===== src/rtl/fifo_pkg.sv =====
`default_nettype none
// ---------------------------------------------------------------------------
// fifo_pkg -- shared constants and helpers for the sync_fifo primitive family
// Revision: 1.0
// ---------------------------------------------------------------------------
package fifo_pkg;

  localparam int FIFO_MODE_STD  = 0;
  localparam int FIFO_MODE_FWFT = 1;

  localparam string MEM_TYPE_BLOCK = "block";
  localparam string MEM_TYPE_DIST  = "distributed";

  function automatic int fifo_clog2(input int value);
    int r;
    r = 0;
    for (int v = value - 1; v > 0; v = v >> 1) begin
      r = r + 1;
    end
    return r;
  endfunction

endpackage
`default_nettype wire


===== src/rtl/fifo_ram.sv =====
`default_nettype none
// ---------------------------------------------------------------------------
// fifo_ram -- simple dual-port storage, one write port, registered read port
// Revision: 1.0
// ---------------------------------------------------------------------------
module fifo_ram
  import fifo_pkg::*;
#(
  parameter int    DATA_WIDTH = 32,
  parameter int    ADDR_WIDTH = 4,
  parameter string MEM_TYPE   = MEM_TYPE_BLOCK
) (
  input  logic                  clk,
  input  logic                  rst,
  input  logic                  we_i,
  input  logic [ADDR_WIDTH-1:0] waddr_i,
  input  logic [DATA_WIDTH-1:0] wdata_i,
  input  logic                  re_i,
  input  logic [ADDR_WIDTH-1:0] raddr_i,
  output logic [DATA_WIDTH-1:0] rdata_o
);

  localparam int DEPTH = 1 << ADDR_WIDTH;

  logic [DATA_WIDTH-1:0] w_mem_rd;
  logic [DATA_WIDTH-1:0] rdata_q;

  // The array itself is never reset; only the read register is.
  generate
    if (MEM_TYPE == MEM_TYPE_DIST) begin : g_dist
      (* ram_style = "distributed" *) logic [DATA_WIDTH-1:0] mem_q [DEPTH];
      always_ff @(posedge clk) begin
        if (we_i) mem_q[waddr_i] <= wdata_i;
      end
      assign w_mem_rd = mem_q[raddr_i];
    end else begin : g_block
      (* ram_style = "block" *) logic [DATA_WIDTH-1:0] mem_q [DEPTH];
      always_ff @(posedge clk) begin
        if (we_i) mem_q[waddr_i] <= wdata_i;
      end
      assign w_mem_rd = mem_q[raddr_i];
    end
  endgenerate

  always_ff @(posedge clk) begin
    if (rst)       rdata_q <= '0;
    else if (re_i) rdata_q <= w_mem_rd;
  end

  assign rdata_o = rdata_q;

endmodule
`default_nettype wire


===== src/rtl/sync_fifo.sv =====
`default_nettype none
// ---------------------------------------------------------------------------
// sync_fifo -- single-clock pointer FIFO, standard or first-word-fall-through
// Revision: 1.0
// ---------------------------------------------------------------------------
module sync_fifo
  import fifo_pkg::*;
#(
  parameter int    DATA_WIDTH    = 32,
  parameter int    FIFO_DEPTH    = 16,
  parameter int    AFULL_THRESH  = FIFO_DEPTH - 2,
  parameter int    AEMPTY_THRESH = 2,
  parameter int    FWFT          = FIFO_MODE_STD,
  parameter string MEM_TYPE      = MEM_TYPE_BLOCK
) (
  input  logic                          clk,
  input  logic                          rst,
  input  logic                          wr_en,
  input  logic [DATA_WIDTH-1:0]         wr_data,
  output logic                          full,
  output logic                          almost_full,
  input  logic                          rd_en,
  output logic [DATA_WIDTH-1:0]         rd_data,
  output logic                          rd_valid,
  output logic                          empty,
  output logic                          almost_empty,
  output logic [$clog2(FIFO_DEPTH):0]   count,
  output logic                          overflow,
  output logic                          underflow
);

  localparam int AW = fifo_clog2(FIFO_DEPTH);
  localparam int CW = AW + 1;
  localparam logic [CW-1:0] c_depth  = CW'(FIFO_DEPTH);
  localparam logic [CW-1:0] c_afull  = CW'(AFULL_THRESH);
  localparam logic [CW-1:0] c_aempty = CW'(AEMPTY_THRESH);

  logic [CW-1:0] wptr_q, wptr_d, rptr_q, rptr_d;
  logic [CW-1:0] count_q, count_d;
  logic          full_q, empty_q, afull_q, aempty_q;
  logic          rd_valid_q, rd_valid_d;
  logic          overflow_q, underflow_q;
  logic          w_wr_acc, w_rd_acc, w_ram_re, w_empty_d;

  assign w_wr_acc = wr_en && !full_q;

  // In FWFT the output register is a pipeline stage: memory is fetched
  // whenever it holds data and the output slot is free or being popped.
  generate
    if (FWFT == FIFO_MODE_FWFT) begin : g_fwft
      logic w_mem_empty;
      assign w_mem_empty = (wptr_q == rptr_q);
      assign w_rd_acc    = rd_en && rd_valid_q;
      assign w_ram_re    = !w_mem_empty && (!rd_valid_q || rd_en);
      assign rd_valid_d  = w_ram_re || (rd_valid_q && !rd_en);
      assign w_empty_d   = !rd_valid_d;
    end else begin : g_std
      assign w_rd_acc    = rd_en && !empty_q;
      assign w_ram_re    = w_rd_acc;
      assign rd_valid_d  = w_rd_acc;
      assign w_empty_d   = (count_d == '0);
    end
  endgenerate

  assign wptr_d  = wptr_q + CW'(w_wr_acc);
  assign rptr_d  = rptr_q + CW'(w_ram_re);
  assign count_d = count_q + CW'(w_wr_acc) - CW'(w_rd_acc);

  always_ff @(posedge clk) begin
    if (rst) begin
      wptr_q      <= '0;
      rptr_q      <= '0;
      count_q     <= '0;
      full_q      <= 1'b0;
      empty_q     <= 1'b1;
      afull_q     <= 1'b0;
      aempty_q    <= 1'b1;
      rd_valid_q  <= 1'b0;
      overflow_q  <= 1'b0;
      underflow_q <= 1'b0;
    end else begin
      wptr_q      <= wptr_d;
      rptr_q      <= rptr_d;
      count_q     <= count_d;
      full_q      <= (count_d == c_depth);
      empty_q     <= w_empty_d;
      afull_q     <= (count_d >= c_afull);
      aempty_q    <= (count_d <= c_aempty);
      rd_valid_q  <= rd_valid_d;
      overflow_q  <= wr_en && full_q;
      underflow_q <= rd_en && empty_q;
    end
  end

  fifo_ram #(
    .DATA_WIDTH (DATA_WIDTH),
    .ADDR_WIDTH (AW),
    .MEM_TYPE   (MEM_TYPE)
  ) u_ram (
    .clk     (clk),
    .rst     (rst),
    .we_i    (w_wr_acc),
    .waddr_i (wptr_q[AW-1:0]),
    .wdata_i (wr_data),
    .re_i    (w_ram_re),
    .raddr_i (rptr_q[AW-1:0]),
    .rdata_o (rd_data)
  );

  assign full         = full_q;
  assign almost_full  = afull_q;
  assign empty        = empty_q;
  assign almost_empty = aempty_q;
  assign rd_valid     = rd_valid_q;
  assign count        = count_q;
  assign overflow     = overflow_q;
  assign underflow    = underflow_q;

endmodule
`default_nettype wire


===== config.mk =====
export PLATFORM = ihp-sg13g2
export DESIGN_NAME = sync_fifo
export DESIGN_NICKNAME = d
export VERILOG_FILES = /design/src/rtl/fifo_pkg.sv /design/src/rtl/fifo_ram.sv /design/src/rtl/sync_fifo.sv
export SDC_FILE = /design/constraint.sdc
export NUM_CORES = 1
export LEC_CHECK = 0
export ABC_CLOCK_PERIOD_IN_PS = 1520
export CORE_MARGIN = 22
export CORE_UTILIZATION = 41
export DETAILED_ROUTE_END_ITERATION = 16
export DONT_BUFFER_PORTS = 1
export PLACE_DENSITY_LB_ADDON = 0.25
export SLEW_MARGIN = 5
export SYNTH_ARGS = -nofsm -noshare
export SYNTH_HDL_FRONTEND = slang
export SYNTH_HIERARCHICAL = 1
export SYNTH_SLANG_ARGS = --single-unit
export TNS_END_PERCENT = 10

===== constraint.sdc =====
create_clock -name clk -period 1.52 [get_ports clk]
set_input_delay 0.38 -clock clk [delete_from_list [all_inputs] [get_ports clk]]
set_output_delay 0.38 -clock clk [all_outputs]
set_load 0.005 [all_outputs]

===== ihp-sg13g2_excerpts/config.mk =====
# Some lines of ihp-sg13g2/config.mk
# A value set with ?= is a default, which the design's own settings replace.
export DONT_USE_CELLS += \
sg13g2_lgcp_1 \
sg13g2_sighold \
sg13g2_slgcp_1 \
sg13g2_dfrbp_2
export CORE_MARGIN ?= 17.5
export PLACE_DENSITY ?= 0.65
export MIN_ROUTING_LAYER    ?= Metal2
export MAX_ROUTING_LAYER    ?= Metal5

===== ihp-sg13g2_excerpts/tech.lef =====
# Some lines of ihp-sg13g2/lef/sg13g2_tech.lef
LAYER Metal2
  TYPE ROUTING ;
  DIRECTION VERTICAL ;
  PITCH 0.48 ;
  WIDTH 0.20 ;
END Metal2
LAYER Metal3
  TYPE ROUTING ;
  DIRECTION HORIZONTAL ;
  PITCH 0.42 ;
  WIDTH 0.20 ;
END Metal3
LAYER Metal4
  TYPE ROUTING ;
  DIRECTION VERTICAL ;
  PITCH 0.48 ;
  WIDTH 0.20 ;
END Metal4
LAYER Metal5
  TYPE ROUTING ;
  DIRECTION HORIZONTAL ;
  PITCH 0.42 ;
  WIDTH 0.20 ;
END Metal5
# Some lines of ihp-sg13g2/lef/sg13g2_stdcell.lef
SITE CoreSite
  CLASS CORE ;
  SIZE 0.48 BY 3.78 ;
END CoreSite

===== ihp-sg13g2_excerpts/setRC.tcl =====
# Some lines of ihp-sg13g2/setRC.tcl
# kohm/um and pF/um, for estimates until the routed wires are extracted.
set_layer_rc -layer Metal2 -resistance 2.53519E-03 -capacitance 1.69121E-04
set_layer_rc -layer Metal3 -resistance 1.54329E-03 -capacitance 1.82832E-04
set_layer_rc -layer Metal4 -resistance 6.31424E-04 -capacitance 1.66454E-04
set_layer_rc -layer Metal5 -resistance 6.84051E-04 -capacitance 8.57431E-05
set_wire_rc -signal -resistance 2.07259E-03 -capacitance 1.73072E-04
set_wire_rc -clock -resistance 2.48603E-03 -capacitance 1.44812E-04

===== ihp-sg13g2_excerpts/cells.lib =====
/* An excerpt, not the whole library; the values are those that the flow read. Cells: for some kinds
   of gate, the type with the most total area after synthesis of run 1. It also covers part of the
   worst setup path after layout of run 1. Delay tables are given for some arcs of that path.
   Everything else is left out. */
/* ihp-sg13g2/lib/sg13g2_stdcell_typ_1p20V_25C.lib */
library (sg13g2_stdcell_typ_1p20V_25C) {
  delay_model : table_lookup;
  capacitive_load_unit (1,pf);
  leakage_power_unit : "1pW";
  time_unit : "1ns";
  voltage_unit : "1V";
  nom_temperature : 25;
  nom_voltage : 1.2;
  operating_conditions (sg13g2_stdcell_typ_1p20V_25C) {
    process : 1;
    temperature : 25;
    voltage : 1.2;
  }
  lu_table_template (TIMING_DELAY_7x7ds1) {
    variable_1 : input_net_transition;
    variable_2 : total_output_net_capacitance;
  }
  cell (sg13g2_buf_8) {
    area : 23.5872;
    cell_leakage_power : 692.69;
    pin (X) {
      direction : "output";
      function : "A";
      max_capacitance : 2.4;
    }
    pin (A) {
      direction : "input";
      capacitance : 0.00856578;
    }
  }
  cell (sg13g2_dfrbpq_1) {
    area : 48.9888;
    cell_leakage_power : 510.516;
    pin (Q) {
      direction : "output";
      function : "IQ";
      max_capacitance : 0.3;
    }
    pin (CLK) {
      direction : "input";
      capacitance : 0.00276968;
    }
    pin (D) {
      direction : "input";
      capacitance : 0.00141962;
    }
    pin (RESET_B) {
      direction : "input";
      capacitance : 0.00508666;
    }
    ff (IQ,IQN) {
      clear : "RESET_B'";
      clocked_on : "CLK";
      next_state : "D";
    }
  }
  cell (sg13g2_dfrbpq_2) {
    area : 50.8032;
    pin (Q) {
      direction : "output";
      function : "IQ";
      max_capacitance : 0.6;
      timing () {
        related_pin : "CLK";
        timing_sense : non_unate;
        timing_type : rising_edge;
        cell_fall (TIMING_DELAY_7x7ds1) {
          index_1 ("0.0186, 0.0966, 0.174, 0.3294, 0.6408, 1.263, 2.5074");
          index_2 ("0.001, 0.0468, 0.078, 0.1296, 0.216, 0.36, 0.6");
          values ( \
            "0.166796, 0.229169, 0.264228, 0.321604, 0.417295, 0.576601, 0.841756", \
            "0.204373, 0.266674, 0.301771, 0.359087, 0.454836, 0.614001, 0.879566", \
            "0.229688, 0.291984, 0.327085, 0.384473, 0.480137, 0.639458, 0.904642", \
            "0.266348, 0.328652, 0.363775, 0.42114, 0.516847, 0.676008, 0.941281", \
            "0.317347, 0.379652, 0.414753, 0.472102, 0.567793, 0.727, 0.992259", \
            "0.386113, 0.448498, 0.483598, 0.540978, 0.636648, 0.795895, 1.06114", \
            "0.47277, 0.535037, 0.570129, 0.627507, 0.723248, 0.882508, 1.14765" \
          );
        }
      }
    }
    pin (CLK) {
      direction : "input";
      capacitance : 0.00277906;
    }
    pin (D) {
      direction : "input";
      capacitance : 0.00142328;
    }
    pin (RESET_B) {
      direction : "input";
      capacitance : 0.00513072;
    }
    ff (IQ,IQN) {
      clear : "RESET_B'";
      clocked_on : "CLK";
      next_state : "D";
    }
  }
  cell (sg13g2_mux2_1) {
    area : 18.144;
    cell_leakage_power : 246.339;
    pin (X) {
      direction : "output";
      function : "(!S*A0)+(S*A1)";
      max_capacitance : 0.3;
    }
    pin (A0) {
      direction : "input";
      capacitance : 0.00278055;
    }
    pin (A1) {
      direction : "input";
      capacitance : 0.00288461;
    }
    pin (S) {
      direction : "input";
      capacitance : 0.00505031;
    }
  }
  cell (sg13g2_nand2b_1) {
    area : 9.072;
    cell_leakage_power : 128.618;
    pin (Y) {
      direction : "output";
      function : "!(!A_N*B)";
      max_capacitance : 0.3;
    }
    pin (A_N) {
      direction : "input";
      capacitance : 0.00224218;
    }
    pin (B) {
      direction : "input";
      capacitance : 0.00302537;
    }
  }
  cell (sg13g2_nand3b_1) {
    area : 12.7008;
    pin (Y) {
      direction : "output";
      function : "!(!A_N*B*C)";
      max_capacitance : 0.3;
      timing () {
        related_pin : "C";
        timing_sense : negative_unate;
        timing_type : combinational;
        cell_fall (TIMING_DELAY_7x7ds1) {
          index_1 ("0.0186, 0.0966, 0.174, 0.3294, 0.6408, 1.263, 2.5074");
          index_2 ("0.001, 0.0234, 0.039, 0.0648, 0.108, 0.18, 0.3");
          values ( \
            "0.0602347, 0.196311, 0.289526, 0.443685, 0.701302, 1.13078, 1.84671", \
            "0.0852217, 0.226951, 0.320666, 0.475036, 0.733121, 1.16292, 1.87931", \
            "0.10193, 0.253028, 0.347963, 0.502714, 0.761096, 1.19073, 1.90678", \
            "0.125252, 0.297875, 0.3982, 0.556315, 0.81563, 1.24579, 1.96327", \
            "0.156048, 0.372453, 0.48493, 0.655241, 0.923731, 1.35708, 2.07363", \
            "0.194118, 0.488339, 0.623842, 0.820704, 1.115, 1.57035, 2.29791", \
            "0.252543, 0.653643, 0.835225, 1.07949, 1.42691, 1.93549, 2.71271" \
          );
        }
      }
    }
    pin (A_N) {
      direction : "input";
      capacitance : 0.00222256;
    }
    pin (B) {
      direction : "input";
      capacitance : 0.00297309;
    }
    pin (C) {
      direction : "input";
      capacitance : 0.00298984;
    }
  }
  cell (sg13g2_nor2_1) {
    area : 7.2576;
    pin (Y) {
      direction : "output";
      function : "!(A+B)";
      max_capacitance : 0.3;
      timing () {
        related_pin : "A";
        timing_sense : negative_unate;
        timing_type : combinational;
        cell_rise (TIMING_DELAY_7x7ds1) {
          index_1 ("0.0186, 0.0966, 0.174, 0.3294, 0.6408, 1.263, 2.5074");
          index_2 ("0.001, 0.0234, 0.039, 0.0648, 0.108, 0.18, 0.3");
          values ( \
            "0.0419479, 0.172917, 0.262696, 0.410879, 0.65908, 1.07259, 1.76256", \
            "0.0656106, 0.20404, 0.294121, 0.442904, 0.691418, 1.10509, 1.79543", \
            "0.078468, 0.231196, 0.322426, 0.471306, 0.720053, 1.13415, 1.82326", \
            "0.0942048, 0.278964, 0.376611, 0.528871, 0.778382, 1.19248, 1.88214", \
            "0.113173, 0.354733, 0.468592, 0.635964, 0.89528, 1.31255, 2.0027", \
            "0.138483, 0.462657, 0.607311, 0.806095, 1.09842, 1.54006, 2.23976", \
            "0.171975, 0.607649, 0.801928, 1.06065, 1.41535, 1.92632, 2.68189" \
          );
        }
      }
    }
    pin (A) {
      direction : "input";
      capacitance : 0.00304068;
    }
    pin (B) {
      direction : "input";
      capacitance : 0.00291906;
    }
  }
}

Word level (Yosys, flattened, before mapping)

Memories as Yosys holds them, arrays and structs flattened. A register that Yosys moved wholly into a read port is not among the register bits.
Index checks and enable logic that the tools add are counted.

Flip-flop bits (word level): 22
RAM bits: 512
Input bits: 36
Output and inout bits: 44
Memories kept: 1

$add $sub $neg: 4
Magnitude comparators: 2
Equal/unequal tests: 1
Muxes and demuxes: 2
Reduce and logical (&&, ||, !) cells: 7

Memory list:

| name                | words | width | rd ports | clocked after memory_dff | write ports | line           | RTL |
|---|---|---|---|---|---|---|---|
| u_ram.g_block.mem_q | 16    | 32    | 1        | 1                        | 1           | fifo_ram.sv:37 | `(* ram_style = "block" *) logic [DATA_WIDTH-1:0] mem_q [DEPTH];` |

Operators by type and width:

| cell               | number |
|---|---|
| $add 5x1->5        | 3 |
| $eq 5x5->1 const B | 1 |
| $ge 5x4->1 const B | 1 |
| $le 5x2->1 const B | 1 |
| $logic_not 5->1    | 1 |
| $sub 5x1->5        | 1 |
| $logic_and 1x1->1  | 4 |
| $logic_not 1->1    | 2 |
| $mux 1             | 2 |

Depth between registers and ports, before layout

Gate-level depths: netlist of run 1.

Depth after elaboration: 5
Mapped depth: 9

Hierarchy

Netlist of run 1, hierarchy kept.

By module, submodules not included:

| module    | times used | cells an instance | area an instance (sq um) | seq. area each (sq um) |
|---|---|---|---|---|
| fifo_ram  | 1          | 1994              | 48062.2                  | 26649.9 |
| sync_fifo | 1          | 101               | 1834.2                   | 979.8 |

Least setup slack after synthesis of run 1

OpenSTA, ideal clock, no wires.

Path type: input port to flip-flop
Start point: input port wr_en
End point: memory u_ram.g_block.mem_q[10][10]
Arrival time: 1237 ps
Data required time: 1397 ps
Setup slack: 160 ps
Stages on the path: 9
Path buffers: 3
Cell sequence: nand2b_2 -> inv_2 -> buf_8 -> nor2b_2 -> nand2_2 -> nor2_1 -> buf_8 -> buf_16 -> mux2_2

Longest elaborated chain between the ends: 3

Ends and longest elaborated chain:

| element                      | line            | RTL |
|---|---|---|
| from (decl)                  | sync_fifo.sv:18 | `input logic wr_en,` |
| $logic_and 1x1->1            | sync_fifo.sv:45 | `assign w_wr_acc = wr_en && !full_q;` |
| via w_wr_acc                 | sync_fifo.sv:43 | `logic w_wr_acc, w_rd_acc, w_ram_re, w_empty_d;` |
| $mux 1                       | fifo_ram.sv:39  | `if (we_i) mem_q[waddr_i] <= wdata_i;` |
| $mux 1 (implied by the code) | fifo_ram.sv:39  |  |
| to (decl)                    | fifo_ram.sv:37  |  |

The timed path passes the listed nets, and every way through them passes these cells.

Worst setup path in the final report of run 1

Start point: register full_q, in the netlist full
End point: memory u_ram.g_block.mem_q[5][16]

Longest elaborated chain between the ends: 4

Ends and longest elaborated chain:

| element                      | line            | RTL |
|---|---|---|
| from (decl)                  | sync_fifo.sv:40 | `logic full_q, empty_q, afull_q, aempty_q;` |
| from (signal assigned)       | sync_fifo.sv:85 | `full_q <= (count_d == c_depth);` |
| $logic_not 1->1              | sync_fifo.sv:45 |  |
| $logic_and 1x1->1            | sync_fifo.sv:45 |  |
| $mux 1                       | fifo_ram.sv:39  |  |
| $mux 1 (implied by the code) | fifo_ram.sv:39  |  |

No other way between the ends.

The excerpt's cells in the synthesized netlist of run 1

Cells by type:

| cell type        | number | area (sq um) |
|---|---|---|
| dfrbpq_1         | 564    | 27629.7 |
| mux2_1           | 361    | 6550.0 |
| buf_8            | 81     | 1910.6 |
| nand2b_1         | 194    | 1760.0 |
| nor2_1           | 33     | 239.5 |
| nand3b_1         | 1      | 12.7 |
| other types (31) | 861    | 11794.1 |
| all cells        | 2095   | 49896.5 |

Worst setup path after layout of run 1, arc by arc

Extracted parasitics: loads include the wires, and delays are computed at the effective capacitance, not at the whole load.

Path type: flip-flop to flip-flop
Launch clock arrival: 0.3342 ns

Arc by arc:

| cell type | arc      | edges        | input wire delay (ns) | slew at the input (ns) | output load (pF) | arc delay (ns) | output arrival (ns) |
|---|---|---|---|---|---|---|---|
| dfrbpq_2  | CLK -> Q | rise -> fall | 0.0000                | 0.0246                 | 0.0194           | 0.1945         | 0.5287 |
| nand2b_2  | A_N -> Y | fall -> fall | 0.0004                | 0.0424                 | 0.0234           | 0.1463         | 0.6754 |
| inv_2     | A -> Y   | fall -> rise | 0.0008                | 0.0813                 | 0.0189           | 0.0647         | 0.7409 |
| nand3b_1  | C -> Y   | rise -> fall | 0.0002                | 0.0548                 | 0.0240           | 0.2138         | 0.9549 |
| nor2_1    | A -> Y   | fall -> rise | 0.0003                | 0.2168                 | 0.0210           | 0.2270         | 1.1821 |
| buf_8     | A -> X   | rise -> rise | 0.0004                | 0.2061                 | 0.0843           | 0.1578         | 1.3404 |
| buf_2     | A -> X   | rise -> rise | 0.0022                | 0.0598                 | 0.0340           | 0.1264         | 1.4689 |
| mux2_1    | S -> X   | rise -> fall | 0.0006                | 0.0788                 | 0.0041           | 0.1736         | 1.6431 |

Arrival time: 1.6431 ns
Data required time: 1.7344 ns
Setup slack: 0.0913 ns

==> run metrics, run 1 <==
Bufs on Longest Clock Path 3; HP Start rst; max-fanout violation count 1; Core ar. 121000 µm²; CTS tree built; detailed-route via count 16272; Cell variety after synth 37; Clock Latency Late Sink 340 ps; ANT cells 0; detail-routed via count per cell 5.89; Reg clk slew, reported paths 20 ps; I/O Buffers 0; tap cells 0; CTS Buf Count 88; register area share after synthesis 0.554; Remaining DRCs 0; Die Footprint 154000 µm²; gr ovfl total 0; First-pass DRT Iterations 5; Setup Skew 5.72 ps; reg-to-reg critical path endpoint u_ram/g_block.mem_q[5][16]$_DFFE_PP_; Mean Syn Cell Area 23.8 µm²; largest delay contributor family on the critical path simple AND/OR/NAND/NOR gates; CP max stage delay 230 ps; Initial Util 0.412; Max Fclk 0.700 GHz; final hold violation count 0; placed cells 2664; Power Density 726 nW/µm²; layout cell share with drive strength beyond 1 0.156; CTS Sinks 564; worst-case hold slack 99.6 ps; end of the worst hold path rd_valid$_SDFF_PP0_; # rows 92; height of the die 393 µm; failing checks fanout limit; VDD IR max 15.7 mV; starting DRC count in detailed routing 706; Worst Setup Start Kind register; fin. max-slew vios 0; gpl congestion 0.483; Critical Setup Path Class reg -> reg; Ports 80; hpwl dp 65500 µm; vias in the first global route 17777; Die Wd 393 µm; Pwr Total 41600 µW; cell area after synthesis 49900 µm²; initial antenna violation count 0; status finished, violations left; leakage 4.40 µW; Hold Path Cell Cnt 1; min-delay worst type in -> reg; Crit. End Element register; measured slew at the worst slew-check pin 340 ps; largest net degree at the start of global routing 22; Post-Synthesis Cells 2095; Crit Reg-Reg Startpoint full$_SDFF_PP0_; routed length per placed instance 32.7 µm; Final setup viols 0; RSZ-0062 raised after global routing true; Post-Layout Cell Count 2764; H-tree depth 4; clk root buf buf_16; dominant cell type by area after synthesis dfrbpq_1; Crit-path slowest cell nor2_1; Routed WL 90400 µm; Max-Cap Viols 0; Critical Path Fanout Max 8; total negative setup slack 0 ps; Period minus WS final 1430 ps; Routed Antenna Nets 0; Crit path arrival time 1640 ps; crit path buf inv count 3; final period utilization 0.940; # fillers 6666; Util after Layout 0.473; Slew HR 0.864; Area contributors post-synth dfrbpq_1, mux2_1, mux2_2; CTS hold repair buffers 0; Crit path required time 1730 ps; first-pass GRT wire length 136000 µm; Total GRT Usage 0.0769; Reg2Reg Depth 7; number of synthesized register bits 564; Final #Nets 2792; top cell type's share of synthesized area 0.554; yosys warns 4; CP Cell Sequence nand2b_2 > inv_2 > nand3b_1 > nor2_1 > buf_8 > buf_2 > mux2_1; Layout area overhead 14.9%; reg-to-reg slack, setup 90 ps
==> cell usage after synthesis (all sizes together) <==
cell and instances:
nand2b 199, inv 4, dfrbpq 564, or4 1, nand2 86, a22oi 84, nor2b 12, or3 1
a21oi 6, xnor2 5, nand3 101, a21o 1, and3 3, o21ai 160, and4 1, buf 225
nor2 36, nand4 18, tiehi 2, mux4 32, xor2 7, and2 7, nor3 8, mux2 531
nand3b 1
==> worst reg2reg max path: stages (launching register included) <==
cell and delay (ps):
dfrbpq_2 190, nand2b_2 150, inv_2 70, nand3b_1 210, nor2_1 230, buf_8 160
buf_2 130, mux2_1 170
==> stage by stage <==
| step | cell area (µm²) | worst slack, ps |
|---|---|---|
| 2_1_floorplan | 54000 | 160 |
| 3_3_place_gp | 52900 | -30.4 |
| 3_5_place_dp | 52900 | -44.8 |
| 4_1_cts | 57300 | 44.7 |
| 5_1_grt | 57300 | -25.9 |
| 6_report | 57300 | 91.3 |
==> layout by cell type, fill, tap and decap left out, drive strengths merged, types with 12 or more instances in the layout <==
| cell type | synthesis | layout |
|---|---|---|
| tiehi | 2 | 564 |
| dfrbpq | 564 | 564 |
| mux2 | 531 | 531 |
| buf | 225 | 331 |
| nand2b | 199 | 199 |
| o21ai | 160 | 160 |
| nand3 | 101 | 101 |
| nand2 | 86 | 86 |
| a22oi | 84 | 84 |
| nor2 | 36 | 36 |
| mux4 | 32 | 32 |
| nand4 | 18 | 18 |
| nor2b | 12 | 12 |
==> per-layer routing <==
layer,track usage,vias to the layer above,wire length (µm)
Metal5,0,-,1
Metal4,0.000545,2,1170
Metal3,0.131,167,42000
Metal2,0.181,7483,47200
Metal1,-,8620,-
==> cell families after synthesis <==
group,synth area share
xor+xnor,0.00349
other cells,0.000291
mux,0.224
compound gates,0.0487
simple gates,0.0851
buf+inv,0.0849
flops,0.554
==> power by group <==
group          switching (µW)  total (µW)  internal (µW)
Sequential                748       23400          22700
Combinational            1870        4370           2500
Clock                    4560       13800           9260
==> how the worst max path moves through the flow <==
stage | start | endpoint | cells past startpoint
2_1_floorplan | wr_en | u_ram/g_block.mem_q[10][10]$_DFFE_PP_ | 9
3_3_place_gp | wr_en | u_ram/g_block.mem_q[8][21]$_DFFE_PP_ | 8
3_5_place_dp | wr_en | u_ram/g_block.mem_q[8][26]$_DFFE_PP_ | 8
4_1_cts | full$_SDFF_PP0_ | u_ram/g_block.mem_q[8][28]$_DFFE_PP_ | 8
5_1_grt | full$_SDFF_PP0_ | u_ram/g_block.mem_q[5][30]$_DFFE_PP_ | 7
6_report | full$_SDFF_PP0_ | u_ram/g_block.mem_q[5][16]$_DFFE_PP_ | 7
==> final cells by class <==
| type | instances | area, µm² | area share |
|---|---|---|---|
| inverter | 4 | 29.0 | 0.000506 |
| sequential | 564 | 27600 | 0.482 |
| tie | 564 | 4090 | 0.0714 |
| multi-input combinational | 1300 | 18000 | 0.315 |
| clock buffer | 97 | 4400 | 0.0767 |
| timing repair buffer | 234 | 3140 | 0.0547 |
| clock inverter | 1 | 10.9 | 0.000190 |
==> timing repair <==
item                       CTS  global route
setup endpoints to repair    0           145
setup buffers                0             2
gates resized for setup      0             6
hold endpoints to repair     0             0
==> sequential cells by signal, indices dropped and copies added (netlist names), 4 cells and up <==
signal / flops
u_ram/g_block.mem_q: 512
u_ram/rdata_o: 32
count: 5
rptr_q: 4
wptr_q: 4
No activity file was read; power rests on OpenSTA's default activity.
==> run 2: changes to the inputs <==
--- a/config.mk
+++ b/config.mk
@@ -8,6 +8,7 @@
 export ABC_CLOCK_PERIOD_IN_PS = 1520
 export CORE_MARGIN = 22
 export CORE_UTILIZATION = 41
+export CTS_BUF_LIST = sg13g2_buf_4
 export DETAILED_ROUTE_END_ITERATION = 16
 export DONT_BUFFER_PORTS = 1
 export PLACE_DENSITY_LB_ADDON = 0.25
==> run 2 against run 1 <==
  * The run still ends with fanout limit unresolved
  * Clock-buffer cell count rose by 32
  * Register-to-register slack barely moved
  * Fmax barely moved
  * Largest cell class unchanged
  * Non-clock buffer count rose by 106
  * Utilization fell by 0.86 points
==> run metrics, run 2 (synthesized netlist as in run 1, its figures left out) <==
Initial Util 0.412 (unchanged); ANT cells 0 (unchanged); CP max stage delay 210 ps (was 230 ps); most frequent cells in the layout tiehi, dfrbpq_1, mux2_1 (unchanged); Remaining DRCs 0 (unchanged); First-pass DRT Iterations 5 (unchanged); Ports 80 (unchanged); Max Fclk 0.700 GHz (about the same); largest delay contributor family on the critical path simple AND/OR/NAND/NOR gates (unchanged); Core ar. 121000 µm² (unchanged); Crit path depth 8 (was 7); CTS Buf Count 117 (was 88); Crit path arrival time 1820 ps (was 1640 ps); fin. max-slew vios 0 (unchanged); gpl congestion 0.483 (unchanged); commonest non-fill, non-tap cell in the layout tiehi (unchanged); # rows 92 (unchanged); Slew HR 0.870 (was 0.864); Critical Setup Path Class reg -> reg (unchanged); clk root buf buf_4 (was buf_16); final hold violation count 0 (unchanged); Period minus WS final 1430 ps (about the same); min-delay worst type in -> reg (unchanged); vias in the first global route 18126 (was 17777); crit path buf inv count 3 (unchanged); failing checks fanout limit (unchanged); I/O Buffers 0 (unchanged); routed length per placed instance 31.7 µm (was 32.7 µm); Max-Cap Viols 0 (unchanged); detailed-route via count 16935 (was 16272); Critical Path Fanout Max 8 (unchanged); max reg flops 512 (unchanged); Hold Path Cell Cnt 4 (was 1); design area 56300 µm² (was 57300 µm²); CTS tree built (unchanged); Pwr Total 34900 µW (was 41600 µW); Layout area overhead 12.8% (was 14.9%); Crit path required time 1920 ps (was 1730 ps); Die Footprint 154000 µm² (unchanged); reg-to-reg slack, setup 90 ps (about the same); measured slew at the worst slew-check pin 325 ps (was 340 ps); hpwl dp 65500 µm (unchanged); Total GRT Usage 0.0774 (was 0.0769); max-fanout violation count 1 (unchanged); Most flops, register u_ram/g_block.mem_q (unchanged); layout cell share with drive strength beyond 1 0.162 (was 0.156); first-pass GRT wire length 138000 µm (was 136000 µm); RSZ-0062 raised after global routing true (unchanged); Crit-path slowest cell dfrbpq_2 (was nor2_1); Die Wd 393 µm (unchanged); H-tree depth 4 (unchanged); Worst Setup Start Kind register (unchanged); leakage 4.38 µW (was 4.40 µW); Util after Layout 0.465 (was 0.473); status finished, violations left (unchanged); Final #Nets 2927 (was 2792); Final setup viols 0 (unchanged); Crit. End Element register (unchanged); Reg area 27600 µm² (unchanged); CTS Sinks 564 (unchanged); Bufs on Longest Clock Path 3 (unchanged); tap cells 0 (unchanged); gr ovfl total 0 (unchanged); VDD IR max 10.7 mV (was 15.7 mV); total negative setup slack 0 ps (unchanged); # fillers 6863 (was 6666); CP Cell Sequence nand2b_2 > inv_2 > nor2b_2 > nand2_2 > nor2_1 > buf_4 > buf_8 > mux2_2 (was nand2b_2 > inv_2 > nand3b_1 > nor2_1 > buf_8 > buf_2 > mux2_1); Routed WL 93900 µm (was 90400 µm); Setup Skew 30.9 ps (was 5.72 ps); multi-input logic area 18000 µm² (unchanged); initial antenna violation count 2 (was 0); largest net degree at the start of global routing 17 (was 22); Power Density 620 nW/µm² (was 726 nW/µm²); Reg2Reg Depth 8 (was 7); detail-routed via count per cell 5.72 (was 5.89); Reg clk slew, reported paths 50 ps (was 20 ps); Routed Antenna Nets 0 (unchanged); height of the die 393 µm (unchanged); starting DRC count in detailed routing 781 (was 706); dpl cell area 52900 µm² (unchanged); final period utilization 0.940 (about the same); Clock Latency Late Sink 540 ps (was 340 ps)
-- run 2: cell types whose count changed in the layout (fill, tap and decap cells not counted) --
cell / delta
inv_2: +15
buf_1: +67
inv_1: +44
buf_4: +131
dlygate4sd3_1: +37
buf_16: -97
inv_4: +2
-- run 2: timing repair --
action	CTS	global route
setup endpoints to repair	0	243
resized for setup	0	8
setup buffers	0	3
endpoints found under the hold margin	529	2
hold buffers	35	2
-- run 2: worst paths after layout --
check	start	endpoint
max reg2reg	full$_SDFF_PP0_	u_ram/g_block.mem_q[14][13]$_DFFE_PP_
min	rst	u_ram/rdata_o[31]$_SDFFE_PP0P_
min reg2reg	u_ram/g_block.mem_q[9][20]$_DFFE_PP_	u_ram/g_block.mem_q[9][20]$_DFFE_PP_
max	full$_SDFF_PP0_	u_ram/g_block.mem_q[14][13]$_DFFE_PP_
-- run 2: routing by layer --
| layer | GRT usage | wire [µm] |
|---|---|---|
| Metal3 | 0.132 | 43700 |
| Metal4 | 0.000300 | 1710 |
| Metal5 | 0 | 25 |
| Metal2 | 0.182 | 48500 |
-- run 2: worst min-delay path, delay by kind of cell --
family | cells | cell delay (ps)
buffers and inverters | 1 | 100
and+or+nand+nor | 3 | 150
-- run 2: report_power, final --
group,total [µW],switching [µW],internal (µW)
Clock,6990,3730,3260
Combinational,4630,2050,2580
Sequential,23300,750,22600
Total,34900,6530,28400
-- run 2: cell type report --
cell class,instances,area share
inverters,4,0.000516
multi-input cells,1300,0.320
clock buffers,129,0.0333
tie cells,564,0.0727
repair buffers,340,0.0756
flip-flops and latches,564,0.491
clock inverters,62,0.00677
-- run 2: per-stage QoR --
| stage | std cells | hold WS, ps | setup slack [ps] |
|---|---|---|---|
| 5_1_grt | 2963 | 59.1 | -20.2 |
| 6_report | 2963 | 135 | 91.9 |
| 3_5_place_dp | 2664 | 307 | -44.8 |
| 4_1_cts | 2890 | 11.6 | 23.7 |
| 3_3_place_gp | 2664 | 306 | -30.4 |
| 2_1_floorplan | 2657 | 280 | 160 |
==> run 3: changes to the inputs <==
--- a/config.mk
+++ b/config.mk
@@ -7,7 +7,7 @@
 export LEC_CHECK = 0
 export ABC_CLOCK_PERIOD_IN_PS = 1520
 export CORE_MARGIN = 22
-export CORE_UTILIZATION = 41
+export CORE_UTILIZATION = 50
 export CTS_BUF_LIST = sg13g2_buf_4
 export DETAILED_ROUTE_END_ITERATION = 16
 export DONT_BUFFER_PORTS = 1
==> run 3 against run 2 <==
  * The run still ends with fanout limit unresolved
  * Critical path depth unchanged
  * Hold slack lost 6.2 ps
  * Sequential share of layout area increased by 0.11 points
  * First-iteration DRC count is 2.7% higher
  * Combinational power hardly changed
  * Largest power group unchanged
==> run metrics, run 3 (synthesized netlist as in run 1, its figures left out) <==
status finished, violations left (unchanged); failing checks fanout limit (unchanged); dpl cell area 52800 µm² (was 52900 µm²); detailed-route via count 17251 (was 16935); most frequent cells in the layout dfrbpq_1, tiehi, mux2_1 (was tiehi, dfrbpq_1, mux2_1); Setup Fix Bufs, Post-CTS 0 (unchanged); CTS Sinks 564 (unchanged); I/O Buffers 0 (unchanged); Core ar. 98900 µm² (was 121000 µm²); Critical Setup Path Class reg -> reg (unchanged); height of the die 360 µm (was 393 µm); Setup WS post-layout 101 ps (was 91.9 ps); Final setup viols 0 (unchanged); Reg clk slew, reported paths 50 ps (about the same); worst-case hold slack 129 ps (was 135 ps); hpwl dp 64300 µm (was 65500 µm); largest net degree at the start of global routing 17 (unchanged); Comb power frac 0.133 (was 0.132); design area 56200 µm² (was 56300 µm²); measured slew at the worst slew-check pin 329 ps (was 325 ps); first-pass GRT wire length 134000 µm (was 138000 µm); Post-Layout Cell Count 2972 (was 2963); Bufs on Longest Clock Path 3 (unchanged); vias in the first global route 18076 (was 18126); tap cells 0 (unchanged); Crit path required time 1930 ps (was 1920 ps); Setup Skew 21.9 ps (was 30.9 ps); Most flops, register u_ram/g_block.mem_q (unchanged); fin. max-slew vios 0 (unchanged); layout cell share with drive strength beyond 1 0.160 (was 0.162); max-fanout violation count 1 (unchanged); initial antenna violation count 1 (was 2); Sw Ratio 0.186 (was 0.187); clock share of power 0.199 (was 0.200); Die Wd 360 µm (was 393 µm); Die Footprint 130000 µm² (was 154000 µm²); Period minus WS final 1420 ps (was 1430 ps); end of the worst hold path rd_valid$_SDFF_PP0_ (was u_ram/rdata_o[31]$_SDFFE_PP0P_); Ports 80 (unchanged); CTS tree built (unchanged); Final #Nets 2941 (was 2927); reg-to-reg slack, setup 100 ps (was 90 ps); DP Worst Slack -72.4 ps (was -44.8 ps); starting DRC count in detailed routing 802 (was 781); Max-Cap Viols 0 (unchanged); routed length per placed instance 30.9 µm (was 31.7 µm); gr ovfl total 0 (unchanged); Util after Layout 0.568 (was 0.465); Initial Util 0.504 (was 0.412); leakage 3.02 µW (was 4.38 µW); H-tree depth 4 (unchanged); gpl congestion 0.486 (was 0.483); Crit path arrival time 1830 ps (was 1820 ps); ANT cells 0 (unchanged); VDD IR max 12.2 mV (was 10.7 mV); CTS Buf Count 117 (unchanged); Crit Reg-Reg Startpoint full$_SDFF_PP0_ (unchanged); Clock Latency Late Sink 530 ps (was 540 ps); RSZ-0062 raised after global routing false (was true); HP Start rd_en (was rst); max reg flops 512 (unchanged); reg-to-reg critical path endpoint u_ram/g_block.mem_q[12][1]$_DFFE_PP_ (was u_ram/g_block.mem_q[14][13]$_DFFE_PP_); Worst Setup Start Kind register (unchanged); Remaining DRCs 0 (unchanged); Total GRT Usage 0.0899 (was 0.0774); # fillers 5034 (was 6863); Int Pwr 28400 µW (about the same); Routed Antenna Nets 0 (unchanged); Layout area overhead 12.6% (was 12.8%); Critical Path Fanout Max 8 (unchanged); Hold Path Cell Cnt 3 (was 4); First-pass DRT Iterations 4 (was 5); Seq pwr share 0.668 (was 0.667); Max Fclk 0.705 GHz (was 0.700 GHz); # rows 83 (was 92); placed cells 2680 (was 2664); clk root buf buf_4 (unchanged); Crit. End Element register (unchanged); min-delay worst type in -> reg (unchanged); final hold violation count 0 (unchanged); Routed WL 92000 µm (was 93900 µm); Power Density 621 nW/µm² (was 620 nW/µm²); detail-routed via count per cell 5.80 (was 5.72); Reg2Reg Depth 8 (unchanged); Slew HR 0.869 (was 0.870); switching pwr 6500 µW (was 6530 µW); final period utilization 0.934 (was 0.940)
run 3: final cells by class:
type                            count  area [µm²]  share of cell area
Multi-Input combinational cell   1300       18000               0.321
Tie cell                          564        4090              0.0729
Clock inverter                     57         343             0.00611
Sequential cell                   564       27600               0.492
Clock buffer                      129        1870              0.0333
Inverter                            4        29.0            0.000517
Timing Repair Buffer              354        4180              0.0744
run 3: power by group through the flow:
stage          registers (µW)  clock network [µW]  logic [µW]
2_1_floorplan           23200                   0        3980
3_3_place_gp            23500                   0        4250
3_5_place_dp            23600                   0        4330
4_1_cts                 23300                6980        4560
5_1_grt                 23400                7590        5060
6_report                23300                6930        4660
run 3: how the worst max path moves through the flow:
stage | start | endpoint | slack (ps) | cells past startpoint
floorplan | wr_en | u_ram/g_block.mem_q[10][10]$_DFFE_PP_ | 160 | 9
global placement | wr_en | u_ram/g_block.mem_q[15][15]$_DFFE_PP_ | -10 | 7
detailed placement | wr_en | u_ram/g_block.mem_q[15][30]$_DFFE_PP_ | -70 | 7
CTS | full$_SDFF_PP0_ | u_ram/g_block.mem_q[15][30]$_DFFE_PP_ | 10 | 7
global route | full$_SDFF_PP0_ | u_ram/g_block.mem_q[6][27]$_DFFE_PP_ | 7 | 8
finish | full$_SDFF_PP0_ | u_ram/g_block.mem_q[12][1]$_DFFE_PP_ | 100 | 8
run 3: timing repair:
action                                  in CTS  in global routing
endpoints found under the hold margin      529                  1
endpoints found under the setup margin       0                 40
resized for setup                            0                  3
hold buffers                                35                  1
run 3: worst max-delay path: stages, from the launching register on:
cell and delay (ps):
dfrbpq_1 210, nand2b_2 130, inv_2 70, nor2b_2 140, nand2b_2 110, nor2_1 140
buf_8 140, buf_1 150, mux2_2 210
run 3: through the flow:
stage / setup TNS [ps] / total power [µW]
after floorplan: 0 / 27200
after global placement: -49.1 / 27800
after detailed placement: -1170 / 27900
after CTS: 0 / 34900
after global routing: 0 / 36100
final: 0 / 34900
run 3: routing by layer:
| metal | track usage | wire [µm] | vias to the layer above |
|---|---|---|---|
| Metal4 | 0.000953 | 1650 | 2 |
| Metal2 | 0.210 | 47600 | 7967 |
| Metal5 | 0 | 21 | - |
| Metal1 | - | - | 9005 |
| Metal3 | 0.154 | 42700 | 277 |
